===== config.mk =====
export PLATFORM = asap7
export DESIGN_NAME = scaled_counter
export DESIGN_NICKNAME = d
export VERILOG_FILES = /design/src/rtl/scaled_counter_pkg.sv /design/src/rtl/tick_divider.sv /design/src/rtl/scaled_counter.sv
export SDC_FILE = /design/constraint.sdc
export NUM_CORES = 1
export LEC_CHECK = 0
export CAP_MARGIN = 20
export CORE_MARGIN = 1.2
export CORE_UTILIZATION = 55
export CORNER = TC
export DETAILED_ROUTE_END_ITERATION = 10
export DONT_BUFFER_PORTS = 1
export PLACE_DENSITY = 0.7
export SYNTH_ARGS = -nofsm -noshare
export SYNTH_HDL_FRONTEND = slang
export SYNTH_HIERARCHICAL = 1
export SYNTH_MINIMUM_KEEP_SIZE = 0
export SYNTH_SLANG_ARGS = --single-unit

===== constraint.sdc =====
# times in ps, capacitances in fF
create_clock -name clock -period 720 [get_ports clock]
set_clock_uncertainty 15 [all_clocks]
set_input_delay 216 -clock clock [delete_from_list [all_inputs] [get_ports clock]]
set_output_delay 216 -clock clock [all_outputs]
set_load 5 [all_outputs]

===== src/rtl/scaled_counter_pkg.sv =====
// Shared types and helpers for the prescaled counter and its tick divider.
package scaled_counter_pkg;

    typedef enum logic {
        SC_WRAP,
        SC_SATURATE
    } sc_mode_t;

    // A divide-by-1 prescaler still needs a one-bit register to stay legal.
    function automatic int div_width(input int divide);
        return (divide <= 2) ? 1 : $clog2(divide);
    endfunction

endpackage


===== src/rtl/tick_divider.sv =====
// Free-running prescaler: one tick every DIVIDE clocks, cleared by restart.
module tick_divider
    import scaled_counter_pkg::*;
#(
    parameter int DIVIDE = 2
) (
    input  logic clock,
    input  logic reset,
    input  logic restart,
    output logic tick
);

    localparam int DW = div_width(DIVIDE);
    localparam logic [DW-1:0] LAST = DW'(DIVIDE - 1);
    localparam logic [DW-1:0] STEP = DW'(1);

    if (DIVIDE < 1) begin : g_divide_check
        $error("tick_divider: DIVIDE must be at least 1");
    end

    logic [DW-1:0] div;

    // Gated by reset so no update can be signalled while the block is held.
    assign tick = !reset && !restart && (div == LAST);

    always_ff @(posedge clock or posedge reset) begin
        if (reset) begin
            div <= '0;
        end else if (restart || div == LAST) begin
            div <= '0;
        end else begin
            div <= div + STEP;
        end
    end

endmodule


===== src/rtl/scaled_counter.sv =====
// Up/down counter advancing on a prescaled tick, with load, wrap/saturate
// overflow handling and one-cycle wrapped / at_limit pulses.
module scaled_counter
    import scaled_counter_pkg::*;
#(
    parameter int              WIDTH       = 8,
    parameter int              LOAD_WIDTH  = 16,
    parameter int              DIVIDE      = 2,
    parameter logic [WIDTH-1:0] RESET_VALUE = '1,
    parameter sc_mode_t        MODE        = SC_WRAP
) (
    input  logic                  clock,
    input  logic                  reset,
    input  logic                  restart,
    input  logic                  enable,
    input  logic                  up,
    input  logic                  load,
    input  logic [LOAD_WIDTH-1:0] load_value,
    output logic [WIDTH-1:0]      value,
    output logic                  tick,
    output logic                  wrapped,
    output logic                  at_limit
);

    localparam logic [WIDTH-1:0] MAX_VALUE = '1;
    localparam logic [WIDTH-1:0] MIN_VALUE = '0;
    localparam logic [WIDTH-1:0] ONE       = WIDTH'(1);

    if (WIDTH < 2) begin : g_width_check
        $error("scaled_counter: WIDTH must be at least 2");
    end
    if (LOAD_WIDTH < WIDTH) begin : g_load_width_check
        $error("scaled_counter: LOAD_WIDTH must be at least WIDTH");
    end
    if (DIVIDE < 1) begin : g_divide_check
        $error("scaled_counter: DIVIDE must be at least 1");
    end

    logic [WIDTH-1:0] value_next;
    logic             wrapped_next;
    logic             at_limit_next;
    logic             load_unused_bits;

    // Upper load bits are accepted for port compatibility but never stored.
    assign load_unused_bits = ^load_value;

    tick_divider #(
        .DIVIDE (DIVIDE)
    ) u_tick_divider (
        .clock   (clock),
        .reset   (reset),
        .restart (restart),
        .tick    (tick)
    );

    always_comb begin
        value_next    = value;
        wrapped_next  = 1'b0;
        at_limit_next = 1'b0;
        if (tick) begin
            if (load) begin
                value_next = load_value[WIDTH-1:0];
            end else if (enable && up) begin
                if (value == MAX_VALUE) begin
                    if (MODE == SC_SATURATE) begin
                        at_limit_next = 1'b1;
                    end else begin
                        value_next   = MIN_VALUE;
                        wrapped_next = 1'b1;
                    end
                end else begin
                    value_next = value + ONE;
                end
            end else if (enable) begin
                if (value == MIN_VALUE) begin
                    if (MODE == SC_SATURATE) begin
                        at_limit_next = 1'b1;
                    end else begin
                        value_next   = MAX_VALUE;
                        wrapped_next = 1'b1;
                    end
                end else begin
                    value_next = value - ONE;
                end
            end
        end
    end

    always_ff @(posedge clock or posedge reset) begin
        if (reset) begin
            value    <= RESET_VALUE;
            wrapped  <= 1'b0;
            at_limit <= 1'b0;
        end else begin
            value    <= value_next;
            wrapped  <= wrapped_next;
            at_limit <= at_limit_next;
        end
    end

endmodule


=== Word-level counts from Yosys, hierarchy flattened ===
Index checks and enable logic that the tools add are counted.

* Divide/modulo/power cells: 0
* Reductions and logical operators: 9
* Multipliers: 0
* Magnitude comparators: 0
* Add/subtract/negate cells: 3
* Equal/unequal tests: 1
* Shift-type cells: 0
* Mux-type cells: 12
* Bitwise operators: 0

{| class="wikitable"
|+ Operators by type and width
! cell !! number
|-
| $mux 8 || 5
|-
| $add 8x1->8 const B || 1
|-
| $eq 8x8->1 const B || 1
|-
| $logic_not 8->1 || 1
|-
| $sub 8x1->8 const B || 1
|-
| $mux 1 || 7
|-
| $logic_and 1x1->1 || 3
|-
| $reduce_bool 3->1 || 1
|-
| $logic_not 1->1 || 2
|-
| $reduce_and 2->1 || 1
|-
| $add 1x1->1 const B || 1
|-
| $logic_or 1x1->1 || 1
|}

* Memories kept: 0
* Output and inout bits: 11
* Bits in latches: 0
* Register bits: 10
* Word-level logic and storage cells: 28
* Memory bits (writable): 0
* Input port bits: 22
* Bits in read-only memories: 0

=== Depth between registers and ports, before layout ===
Gate-level depths: netlist of run 1.

* Depth in word-level cells: 6
* Depth in mapped cells: 6
* Mapped depth without buffers: 5

=== Cells and area by module ===
The synthesis of run 1 kept the hierarchy.

{| class="wikitable"
|+ By module, submodules not included
! module !! instances !! cells each !! sequential area each (µm²) !! area each (µm²)
|-
| scaled_counter || 1 || 89 || 3.412 || 10.775
|-
| tick_divider || 1 || 7 || 0.379 || 0.744
|}

=== Worst setup path after synthesis of run 1 ===
Ideal clock, no wire load.

* Path kind: input -> output
* Start: input restart
* End: output tick
* Path buffers: 0
* Stages: 2
* Data arrival time: 267.0 ps
* Setup slack: 222.0 ps
* Cell sequence: OR3x1 INVx2

* Word-level cells in the longest chain between the ends: 3

{| class="wikitable"
|+ Ends and longest elaborated chain
! item !! RTL line !! source
|-
| from (decl) || scaled_counter.sv:14 || <nowiki>input logic restart,</nowiki>
|-
| $logic_not 1->1 || tick_divider.sv:24 || <nowiki>assign tick = !reset && !restart && (div == LAST);</nowiki>
|-
| $logic_and 1x1->1 (2 in a row) || tick_divider.sv:24 ||
|-
| to (decl) || scaled_counter.sv:20 || <nowiki>output logic tick,</nowiki>
|}

No other way between the ends.

=== Worst setup path in the final report of run 1 ===
Ends and elaborated chain as after synthesis.

==> flow_metrics.env, run 1 <==
export IMPL_critPathMaxStageDelay_ps=30
export IMPL_hold_path_class="reg -> reg"
export IMPL_place_hpwl_um=171
export IMPL_drv_slew=0
export IMPL_syn_area_um2=11.5
export IMPL_die_h_um=6.98
export IMPL_portBuffers=0
export IMPL_period_minus_slack_ps=501
export IMPL_tightest_slew_ps=99.8
export IMPL_synth_common_cells="INVx1, DFFASRHQNx1, OR3x1, BUFx2"
export IMPL_r2r_start="value[0]$_DFFE_PP1P_"
export IMPL_ff2ff_path_depth=5
export IMPL_path_cells="OR3x1 > INVx2"
export IMPL_cts_hold_buf=0
export IMPL_setup_viol=0
export IMPL_fmax_ghz=2.00
export IMPL_numCtsBuffers=3
export IMPL_power_density_nw_per_um2=5170
export IMPL_seq_area_frac_synth=0.329
export IMPL_fin_cells=134
export IMPL_hold_violations=0
export IMPL_p_total_mw=0.0660
export IMPL_clk_pin_slew_ps=21
export IMPL_cts_tree="done"
export IMPL_final_antenna_net_count=0
export IMPL_combPwrFrac=0.396
export IMPL_outcome="finished clean"
export IMPL_crit_end="tick"
export IMPL_nNetsFinal=125
export IMPL_fillers=111
export IMPL_grt_max_degree=18
export IMPL_drc=0
export IMPL_reg2reg_to="wrapped$_DFF_PP0_"
export IMPL_slew_headroom=0.688
export IMPL_yosys_area_top_type="DFFASRHQNx1"
export IMPL_place_area_um2=12.4
export IMPL_drive_gt1_frac=0.216
export IMPL_io_pins=33
export IMPL_synth_distinct_cells=27
export IMPL_cts_resized=0
export IMPL_cts_root_buf="BUFx2"
export IMPL_ys_ff_latch=10
export IMPL_vdd_drop_max_v=0.00177
export IMPL_placed_cells=130
export IMPL_ys_flop_type="DFFASRHQNx1"
export IMPL_switching_power_mw=0.0286
export IMPL_syn_instance_count=96
export IMPL_worst_setup_path_type="in -> out"
export IMPL_swShare=0.434
export IMPL_yosysTopAreaCellShare=0.329
export IMPL_antennaDiodeCount=0
export IMPL_first_pass_iters=3
export IMPL_setup_worst_path_end_class="output pin"
export IMPL_p_int_mw=0.0374
export IMPL_crit_path_start_kind="input port"
export IMPL_vias=842
export IMPL_fin_hold_ws_ps=52.3
export IMPL_seqPwrFrac=0.383
export IMPL_dieArea_um2=48.7
export IMPL_cts_setup_buffers=0
export IMPL_m4_length_um=20
export IMPL_grt_pass1_vias=827
export IMPL_rsz0062_at_grt="false"
export IMPL_clkPwrFrac=0.220
export IMPL_grt_first_pass_wirelength_um=364
export IMPL_arrival_ps=270
export IMPL_htree_levels=1
export IMPL_yosys_top_cells_area="DFFASRHQNx1, OR3x1, INVx1"
export IMPL_avgSynthCellArea_um2=0.120
export IMPL_r2r_setup_slack_ps=441
export IMPL_die_x_um=6.98
export IMPL_core_um2=19.4
export IMPL_vias_per_cell=6.28
export IMPL_critPathRequiredTime_ps=489
export IMPL_path_depth=2
export IMPL_start_util=0.595
export IMPL_area_growth_pct=10.8
export IMPL_track_usage=0.0588
export IMPL_first_iter_violations=26
export IMPL_path_max_fanout=4
export IMPL_num_rows=16
export IMPL_overflow=0
export IMPL_async_reset_ff_frac=1.00
export IMPL_wl_um=217
export IMPL_wl_m3_um=99
export IMPL_fin_setup_tns_ps=0
export IMPL_startpoint="restart"
export IMPL_crit_family="simple AND/OR/NAND/NOR gates"
export IMPL_insertion_delay_ps=40
export IMPL_cp_num_buf_inv=1
export IMPL_avgRoutedWirePerCell_um=1.62
export IMPL_fin_crit_sh=0.695
export IMPL_gp_congestion=0.484
export IMPL_m2Wirelength_um=79
export IMPL_yosysMostFrequentCell="INVx1"
export IMPL_yosysWarnings=33
export IMPL_cts_sinks=10
export IMPL_cellLeakagePower_nw=7.90
export IMPL_cp_slowest_cell="OR3x1"
export IMPL_cap_violations=0
export IMPL_clockBufferDepth=2
export IMPL_postLayoutCellArea_um2=12.8
layer usage:
metal,global-route usage,share of wire
M7,0,0
M6,0,0
M5,0.0392,0.083
M4,0.0229,0.092
M3,0.113,0.46
M2,0.114,0.36
flip-flops by register name (all words and copies together), names as in the netlist:
| register | cells |
|---|---|
| value | 8 |
| u_tick_divider/div | 1 |
| wrapped | 1 |
cells by family after synthesis:
kind of cell              count (synthesis)  share of synthesized area
AOI/OAI and AO/OA                        27                      0.281
xor gates and xnor gates                  1                     0.0139
DFF                                      10                      0.329
and+or+nand+nor                          32                      0.261
other                                     3                     0.0114
buffers and inverters                    23                      0.104
layout make-up:
cell class	instances	area, µm²	share of cell area
Clock buffer	4	0.394	0.0309
Inverter	17	0.758	0.0594
Multi-Input combinational cell	60	6.40	0.502
Sequential cell	10	3.79	0.297
Tap cell	32	0.933	0.0731
Tie cell	11	0.481	0.0377
power by group through the flow:
stage,Combinational (mW),Sequential (mW),Clock [mW]
finish,0.0262,0.0253,0.0145
global route,0.0277,0.0259,0.0150
CTS,0.0264,0.0252,0.0145
detailed placement,0.0264,0.0256,0
global placement,0.0260,0.0255,0
floorplan,0.0274,0.0233,0
cell usage in the layout, fill, tap and decap left out, drive strengths merged:
master     count
OAI22          4
BUF            4
AOI22          2
NAND2          5
AND5           1
AND2           5
TIEHI         10
DFFASRHQN     10
AND4           3
OA211          3
OAI21          4
AO22           5
OR3            9
OR4            2
AO21           4
TIELO          1
XNOR2          1
NOR2           2
INV           17
NAND3          1
OR2            1
AND3           3
AOI21          1
OA21           4
worst min path at each step:
| stage | end | depth (start not counted) | from | slack (ps) |
|---|---|---|---|---|
| 3_5_place_dp | value[7]$_DFFE_PP1P_ | 1 | value[7]$_DFFE_PP1P_ | 52 |
| 6_report | value[7]$_DFFE_PP1P_ | 1 | value[7]$_DFFE_PP1P_ | 52 |
| 2_1_floorplan | value[7]$_DFFE_PP1P_ | 1 | value[7]$_DFFE_PP1P_ | 48 |
| 4_1_cts | value[7]$_DFFE_PP1P_ | 1 | value[7]$_DFFE_PP1P_ | 52 |
| 5_1_grt | u_tick_divider/div$_DFF_PP0_ | 1 | u_tick_divider/div$_DFF_PP0_ | 55 |
| 3_3_place_gp | u_tick_divider/div$_DFF_PP0_ | 1 | u_tick_divider/div$_DFF_PP0_ | 52 |
per-stage QoR:
| stage | setup WS, ps | utilization |
|---|---|---|
| after floorplan | 222 | - |
| after global placement | 219 | 0.639 |
| after detailed placement | 219 | 0.639 |
| after CTS | 219 | 0.659 |
| after global routing | 217 | 0.659 |
| final | 219 | 0.659 |
(Power assumes the default switching activity.)
==> run 2, diff against run 1 <==
- ABC_AREA: not set -> 1
- clock period: 720 -> 490 ps (I/O delays scaled with it)
==> run 2 against run 1 <==
Utilization is 5.4 points lower. Critical path type is now reg -> out. Highest routed layer unchanged. Area after synthesis is 35% higher. Total power is 100% higher. Sequential share of layout area is 6.4 points lower. Setup slack worse by 80 ps.
==> flow_metrics.env, run 2 <==
export IMPL_final_common_cell="NAND2x1"
export IMPL_fillers=154
export IMPL_hold_path_startpoint="u_tick_divider/div$_DFF_PP0_"
export IMPL_insertion_delay_ps=41
export IMPL_arrival_ps=189
export IMPL_synth_common_cells="NAND2x1, INVx1, OAI21x1, DFFASRHQNx1, NOR2x1"
export IMPL_critPathMaxStageDelay_ps=92
export IMPL_first_iter_violations=5
export IMPL_numCtsBuffers=3
export IMPL_ys_ff_latch=10
export IMPL_clkPwrFrac=0.165
export IMPL_cts_resized=0
export IMPL_critPathRequiredTime_ps=328
export IMPL_fin_hold_ws_ps=53.3
export IMPL_nNetsFinal=159
export IMPL_seq_area_frac_synth=0.244
export IMPL_yosys_top_cells_area="DFFASRHQNx1, OAI21x1, NAND2x1"
export IMPL_p_total_mw=0.134
export IMPL_first_pass_iters=3
export IMPL_gp_congestion=0.466
export IMPL_area_growth_pct=4.60
export IMPL_slew_headroom=0.630
export IMPL_ff2ff_path_depth=6
export IMPL_cts_sinks=10
export IMPL_path_cells="INVx1"
export IMPL_clockBufferDepth=2
export IMPL_place_hpwl_um=228
export IMPL_cts_setup_buffers=0
export IMPL_wl_um=276
export IMPL_final_antenna_net_count=0
export IMPL_cts_tree="done"
export IMPL_holdPathEnd="u_tick_divider/div$_DFF_PP0_"
export IMPL_syn_area_um2=15.5
export IMPL_fin_util=0.605
export IMPL_cp_num_buf_inv=1
export IMPL_reg2reg_to="value[0]$_DFFE_PP1P_"
export IMPL_worst_setup_path_type="reg -> out"
export IMPL_largest_reg_flops=8
export IMPL_outcome="finished clean"
export IMPL_crit_family="flip-flops"
export IMPL_grt_max_degree=13
export IMPL_period_minus_slack_ps=351
export IMPL_seqPwrFrac=0.305
export IMPL_crit_path_start_kind="flip-flop"
export IMPL_r2r_setup_slack_ps=184
export IMPL_avgRoutedWirePerCell_um=1.59
export IMPL_setup_slack_ps=139
export IMPL_overflow=0
export IMPL_die_x_um=7.72
export IMPL_htree_levels=1
export IMPL_largest_register="value"
export IMPL_grt_first_pass_wirelength_um=465
export IMPL_final_cell_mix="NAND2x1, INVx1, OAI21x1"
export IMPL_reg_largest_list="value (8), u_tick_divider/div (1), wrapped (1)"
export IMPL_synth_distinct_cells=28
export IMPL_r2r_start="u_tick_divider/div$_DFF_PP0_"
export IMPL_start_util=0.578
export IMPL_fin_setup_tns_ps=0
export IMPL_ys_flop_type="DFFASRHQNx1"
export IMPL_track_usage=0.0621
export IMPL_fmax_ghz=2.85
export IMPL_setup_worst_path_end_class="output pin"
export IMPL_wl_m3_um=131
export IMPL_routed_top_layer="M5"
export IMPL_syn_instance_count=135
export IMPL_cts_root_buf="BUFx2"
export IMPL_num_rows=19
export IMPL_yosys_area_top_type="DFFASRHQNx1"
export IMPL_tightest_slew_ps=119
export IMPL_antennaDiodeCount=0
export IMPL_power_density_nw_per_um2=8240
export IMPL_combPwrFrac=0.530
export IMPL_yosysMostFrequentCell="NAND2x1"
export IMPL_drive_gt1_frac=0.176
export IMPL_cp_slowest_cell="DFFASRHQNx1"
export IMPL_setup_viol=0
export IMPL_avgSynthCellArea_um2=0.115
export IMPL_grt_pass1_vias=1053
export IMPL_fin_crit_sh=0.716
export IMPL_hold_path_class="reg -> reg"
export IMPL_m4_length_um=33
export IMPL_yosysTopAreaCellShare=0.244
export IMPL_yosysWarnings=33
export IMPL_vias_per_cell=6.07
export IMPL_vdd_drop_max_v=0.00290
export IMPL_seq_area_um2=3.79
export IMPL_switching_power_mw=0.0673
export IMPL_async_reset_ff_frac=1.00
export IMPL_postLayoutCellArea_um2=16.3
export IMPL_cellLeakagePower_nw=10.1
export IMPL_min_path_cells=2
export IMPL_path_max_fanout=8
export IMPL_multiInputGateArea_um2=9.33
export IMPL_cap_violations=0
export IMPL_dieArea_um2=59.5
export IMPL_place_area_um2=15.9
export IMPL_rsz0062_at_grt="false"
export IMPL_drv_slew=0
export IMPL_m2Wirelength_um=95
export IMPL_fin_cells=174
export IMPL_dpl_worst_slack_ps=106
export IMPL_clk_pin_slew_ps=22
export IMPL_die_h_um=7.72
export IMPL_swShare=0.502
export IMPL_p_int_mw=0.0667
export IMPL_vias=1057
export IMPL_core_um2=26.9
export IMPL_drc=0
export IMPL_cts_hold_buf=0
export IMPL_portBuffers=0
export IMPL_placed_cells=170
export IMPL_hold_violations=0
export IMPL_io_pins=33
## run 2: cell count changes after synthesis, moves of 3 or more
cell     change
NAND2x1     +15
OAI21x1     +14
OR3x1        -9
NOR2x1       +8
AOI21x1      +7
AO21x1       +4
AO22x1       -4
NAND3x1      +3
OAI22x1      -3
## run 2: area by class of cell
class | instances | share of cell area
Multi-Input combinational cell | 89 | 0.574
Sequential cell | 10 | 0.233
Clock buffer | 4 | 0.0242
Tie cell | 11 | 0.0296
Inverter | 22 | 0.0709
Tap cell | 38 | 0.0682
## run 2: per-layer routing
metal / track usage / vias up
M1: - / 410
M2: 0.123 / 574
M3: 0.128 / 58
M4: 0.0287 / 15
M5: 0.0244 / 0
M6: 0 / 0
M7: 0 / -
## run 2: how the worst max path moves through the flow
stage	from	to	slack, ps	cells after the start
global placement	restart	value[3]$_DFFE_PP1P_	108	7
detailed placement	restart	value[3]$_DFFE_PP1P_	106	7
floorplan	restart	tick	149	1
global route	value[3]$_DFFE_PP1P_	value[3]	133	1
CTS	value[3]$_DFFE_PP1P_	value[3]	139	1
finish	value[3]$_DFFE_PP1P_	value[3]	139	1
## run 2: logic make-up after synthesis
family,after synthesis,share of synthesized area
buf+inv,33,0.147
compound gates,40,0.283
xor+xnor,2,0.0206
other cells,3,0.00844
simple gates,47,0.296
flops,10,0.244
## run 2: power groups by stage
stage,logic [mW],registers [mW],clock network (mW)
2_1_floorplan,0.0821,0.0313,0
3_3_place_gp,0.0706,0.0413,0
3_5_place_dp,0.0713,0.0416,0
4_1_cts,0.0715,0.0410,0.0223
5_1_grt,0.0750,0.0417,0.0235
6_report,0.0710,0.0409,0.0221
==> run 3, diff against run 2 <==
- ABC_AREA: 1 -> 0
- PLACE_DENSITY: 0.7 -> 0.73
- clock period: 490 -> 314 ps (I/O delays scaled with it)
==> run 3 against run 2 <==
Clock-buffer cell count is 1 lower. Register-to-register slack worse by 150 ps. Global-route usage is 0.36 points lower. Highest routed layer unchanged. First-iteration DRC count grew to 4.2 times the previous value. Clock power is 2% higher. Final cell count is 23% lower. Final area is 22% lower. Via count is 17% lower. Flip-flop and latch count stayed put. Worst hold slack worse by 37 ps.
==> flow_metrics.env, run 3 (synthesis gave the netlist of run 1 again) <==
export IMPL_slew_headroom=0.677
export IMPL_vias_per_cell=6.54
export IMPL_clk_pin_slew_ps=19
export IMPL_fin_util=0.654
export IMPL_core_um2=19.4
export IMPL_area_growth_pct=10.0
export IMPL_first_iter_violations=21
export IMPL_cts_root_buf="BUFx2"
export IMPL_drc=0
export IMPL_fin_hold_ws_ps=16.5
export IMPL_cts_tree="done"
export IMPL_clockBufferDepth=2
export IMPL_hold_path_class="in -> async"
export IMPL_setup_worst_path_end_class="output pin"
export IMPL_vdd_drop_max_v=0.00380
export IMPL_first_pass_iters=2
export IMPL_numCtsBuffers=3
export IMPL_cts_resized=0
export IMPL_crit_family="flip-flops"
export IMPL_insertion_delay_ps=39
export IMPL_final_common_cell="INVx1"
export IMPL_overflow=0
export IMPL_htree_levels=1
export IMPL_critPathMaxStageDelay_ps=87
export IMPL_rsz0062_at_grt="false"
export IMPL_vias=876
export IMPL_fmax_ghz=3.52
export IMPL_place_hpwl_um=171
export IMPL_period_minus_slack_ps=284
export IMPL_cts_setup_buffers=0
export IMPL_die_h_um=6.98
export IMPL_path_max_fanout=8
export IMPL_wl_um=225
export IMPL_cp_num_buf_inv=1
export IMPL_grt_first_pass_wirelength_um=370
export IMPL_drv_slew=0
export IMPL_cap_violations=0
export IMPL_path_cells="INVx1"
export IMPL_antennaDiodeCount=0
export IMPL_critPathRequiredTime_ps=205
export IMPL_dieArea_um2=48.7
export IMPL_nNetsFinal=126
export IMPL_fillers=104
export IMPL_final_cell_mix="INVx1, DFFASRHQNx1, TIEHIx1"
export IMPL_worst_setup_path_type="reg -> out"
export IMPL_io_pins=33
export IMPL_die_x_um=6.98
export IMPL_final_antenna_net_count=0
export IMPL_largest_reg_flops=8
export IMPL_hold_violations=0
export IMPL_setup_viol=0
export IMPL_arrival_ps=175
export IMPL_cellLeakagePower_nw=7.77
export IMPL_cts_sinks=10
export IMPL_reg_largest_list="value (8), u_tick_divider/div (1), wrapped (1)"
export IMPL_num_rows=16
export IMPL_gp_congestion=0.461
export IMPL_avgRoutedWirePerCell_um=1.68
export IMPL_grt_pass1_vias=813
export IMPL_outcome="finished clean"
export IMPL_crit_path_start_kind="flip-flop"
export IMPL_power_density_nw_per_um2=11300
export IMPL_cts_hold_buf=0
export IMPL_cp_slowest_cell="DFFASRHQNx1"
export IMPL_drive_gt1_frac=0.216
export IMPL_track_usage=0.0585
export IMPL_tightest_slew_ps=103
export IMPL_portBuffers=0
export IMPL_fin_setup_tns_ps=0
export IMPL_grt_max_degree=18
export IMPL_largest_register="value"
export IMPL_start_util=0.595
export IMPL_fin_crit_sh=0.906
## run 3: cell types whose count changed in the layout (fill, tap and decap cells not counted), moves of 3 or more
cell and change:
NAND2x1 -15, OAI21x1 -14, OR3x1 +9, NOR2x1 -8, AOI21x1 -7, AO21x1 -4
AO22x1 +4, NAND3x1 -3, OAI22x1 +3
## run 3: final timing paths
path | cells past startpoint | from | slack, ps | end
hold reg to reg | 1 | value[7]$_DFFE_PP1P_ | 52 | value[7]$_DFFE_PP1P_
setup reg to reg | 5 | value[0]$_DFFE_PP1P_ | 37 | value[6]$_DFFE_PP1P_
setup / recovery | 1 | value[4]$_DFFE_PP1P_ | 30 | value[4]
hold / removal | 1 | reset | 16 | u_tick_divider/div$_DFF_PP0_
min in group clock | 2 | load_value[7] | 40 | value[7]$_DFFE_PP1P_
max in group asynchronous | 1 | reset | 190 | value[1]$_DFFE_PP1P_
## run 3: power breakdown
group          total [mW]  switching (mW)  internal, mW
Combinational      0.0637          0.0394        0.0243
Sequential         0.0563          0.0138        0.0426
Clock              0.0225          0.0126       0.00984
## run 3: stage by stage
| stage | power (mW) | cell area, µm² | cells | setup slack [ps] |
|---|---|---|---|---|
| 3_5_place_dp | 0.121 | 12.5 | 131 | 30.1 |
| 2_1_floorplan | 0.116 | 11.9 | 104 | 40.4 |
| 3_3_place_gp | 0.120 | 12.5 | 131 | 32.5 |
| 5_1_grt | 0.148 | 12.7 | 134 | 24.5 |
| 6_report | 0.143 | 12.7 | 134 | 29.5 |
| 4_1_cts | 0.143 | 12.7 | 134 | 30.1 |
## run 3: layout make-up
| cell class | count | area, µm² | share of cell area |
|---|---|---|---|
| Multi-Input combinational cell | 60 | 6.40 | 0.505 |
| Sequential cell | 10 | 3.79 | 0.299 |
| Clock buffer | 3 | 0.219 | 0.0173 |
| Tap cell | 32 | 0.933 | 0.0736 |
| Inverter | 17 | 0.758 | 0.0598 |
| Timing Repair Buffer | 1 | 0.0875 | 0.00690 |
| Tie cell | 11 | 0.481 | 0.0380 |
## run 3: layer usage
layer | wire (µm) | vias up | track usage
M7 | 0 | - | 0
M6 | 0 | 0 | 0
M3 | 99 | 66 | 0.105
M5 | 15 | 0 | 0.0366
M1 | - | 330 | -
M4 | 27 | 12 | 0.0212
M2 | 82 | 468 | 0.127
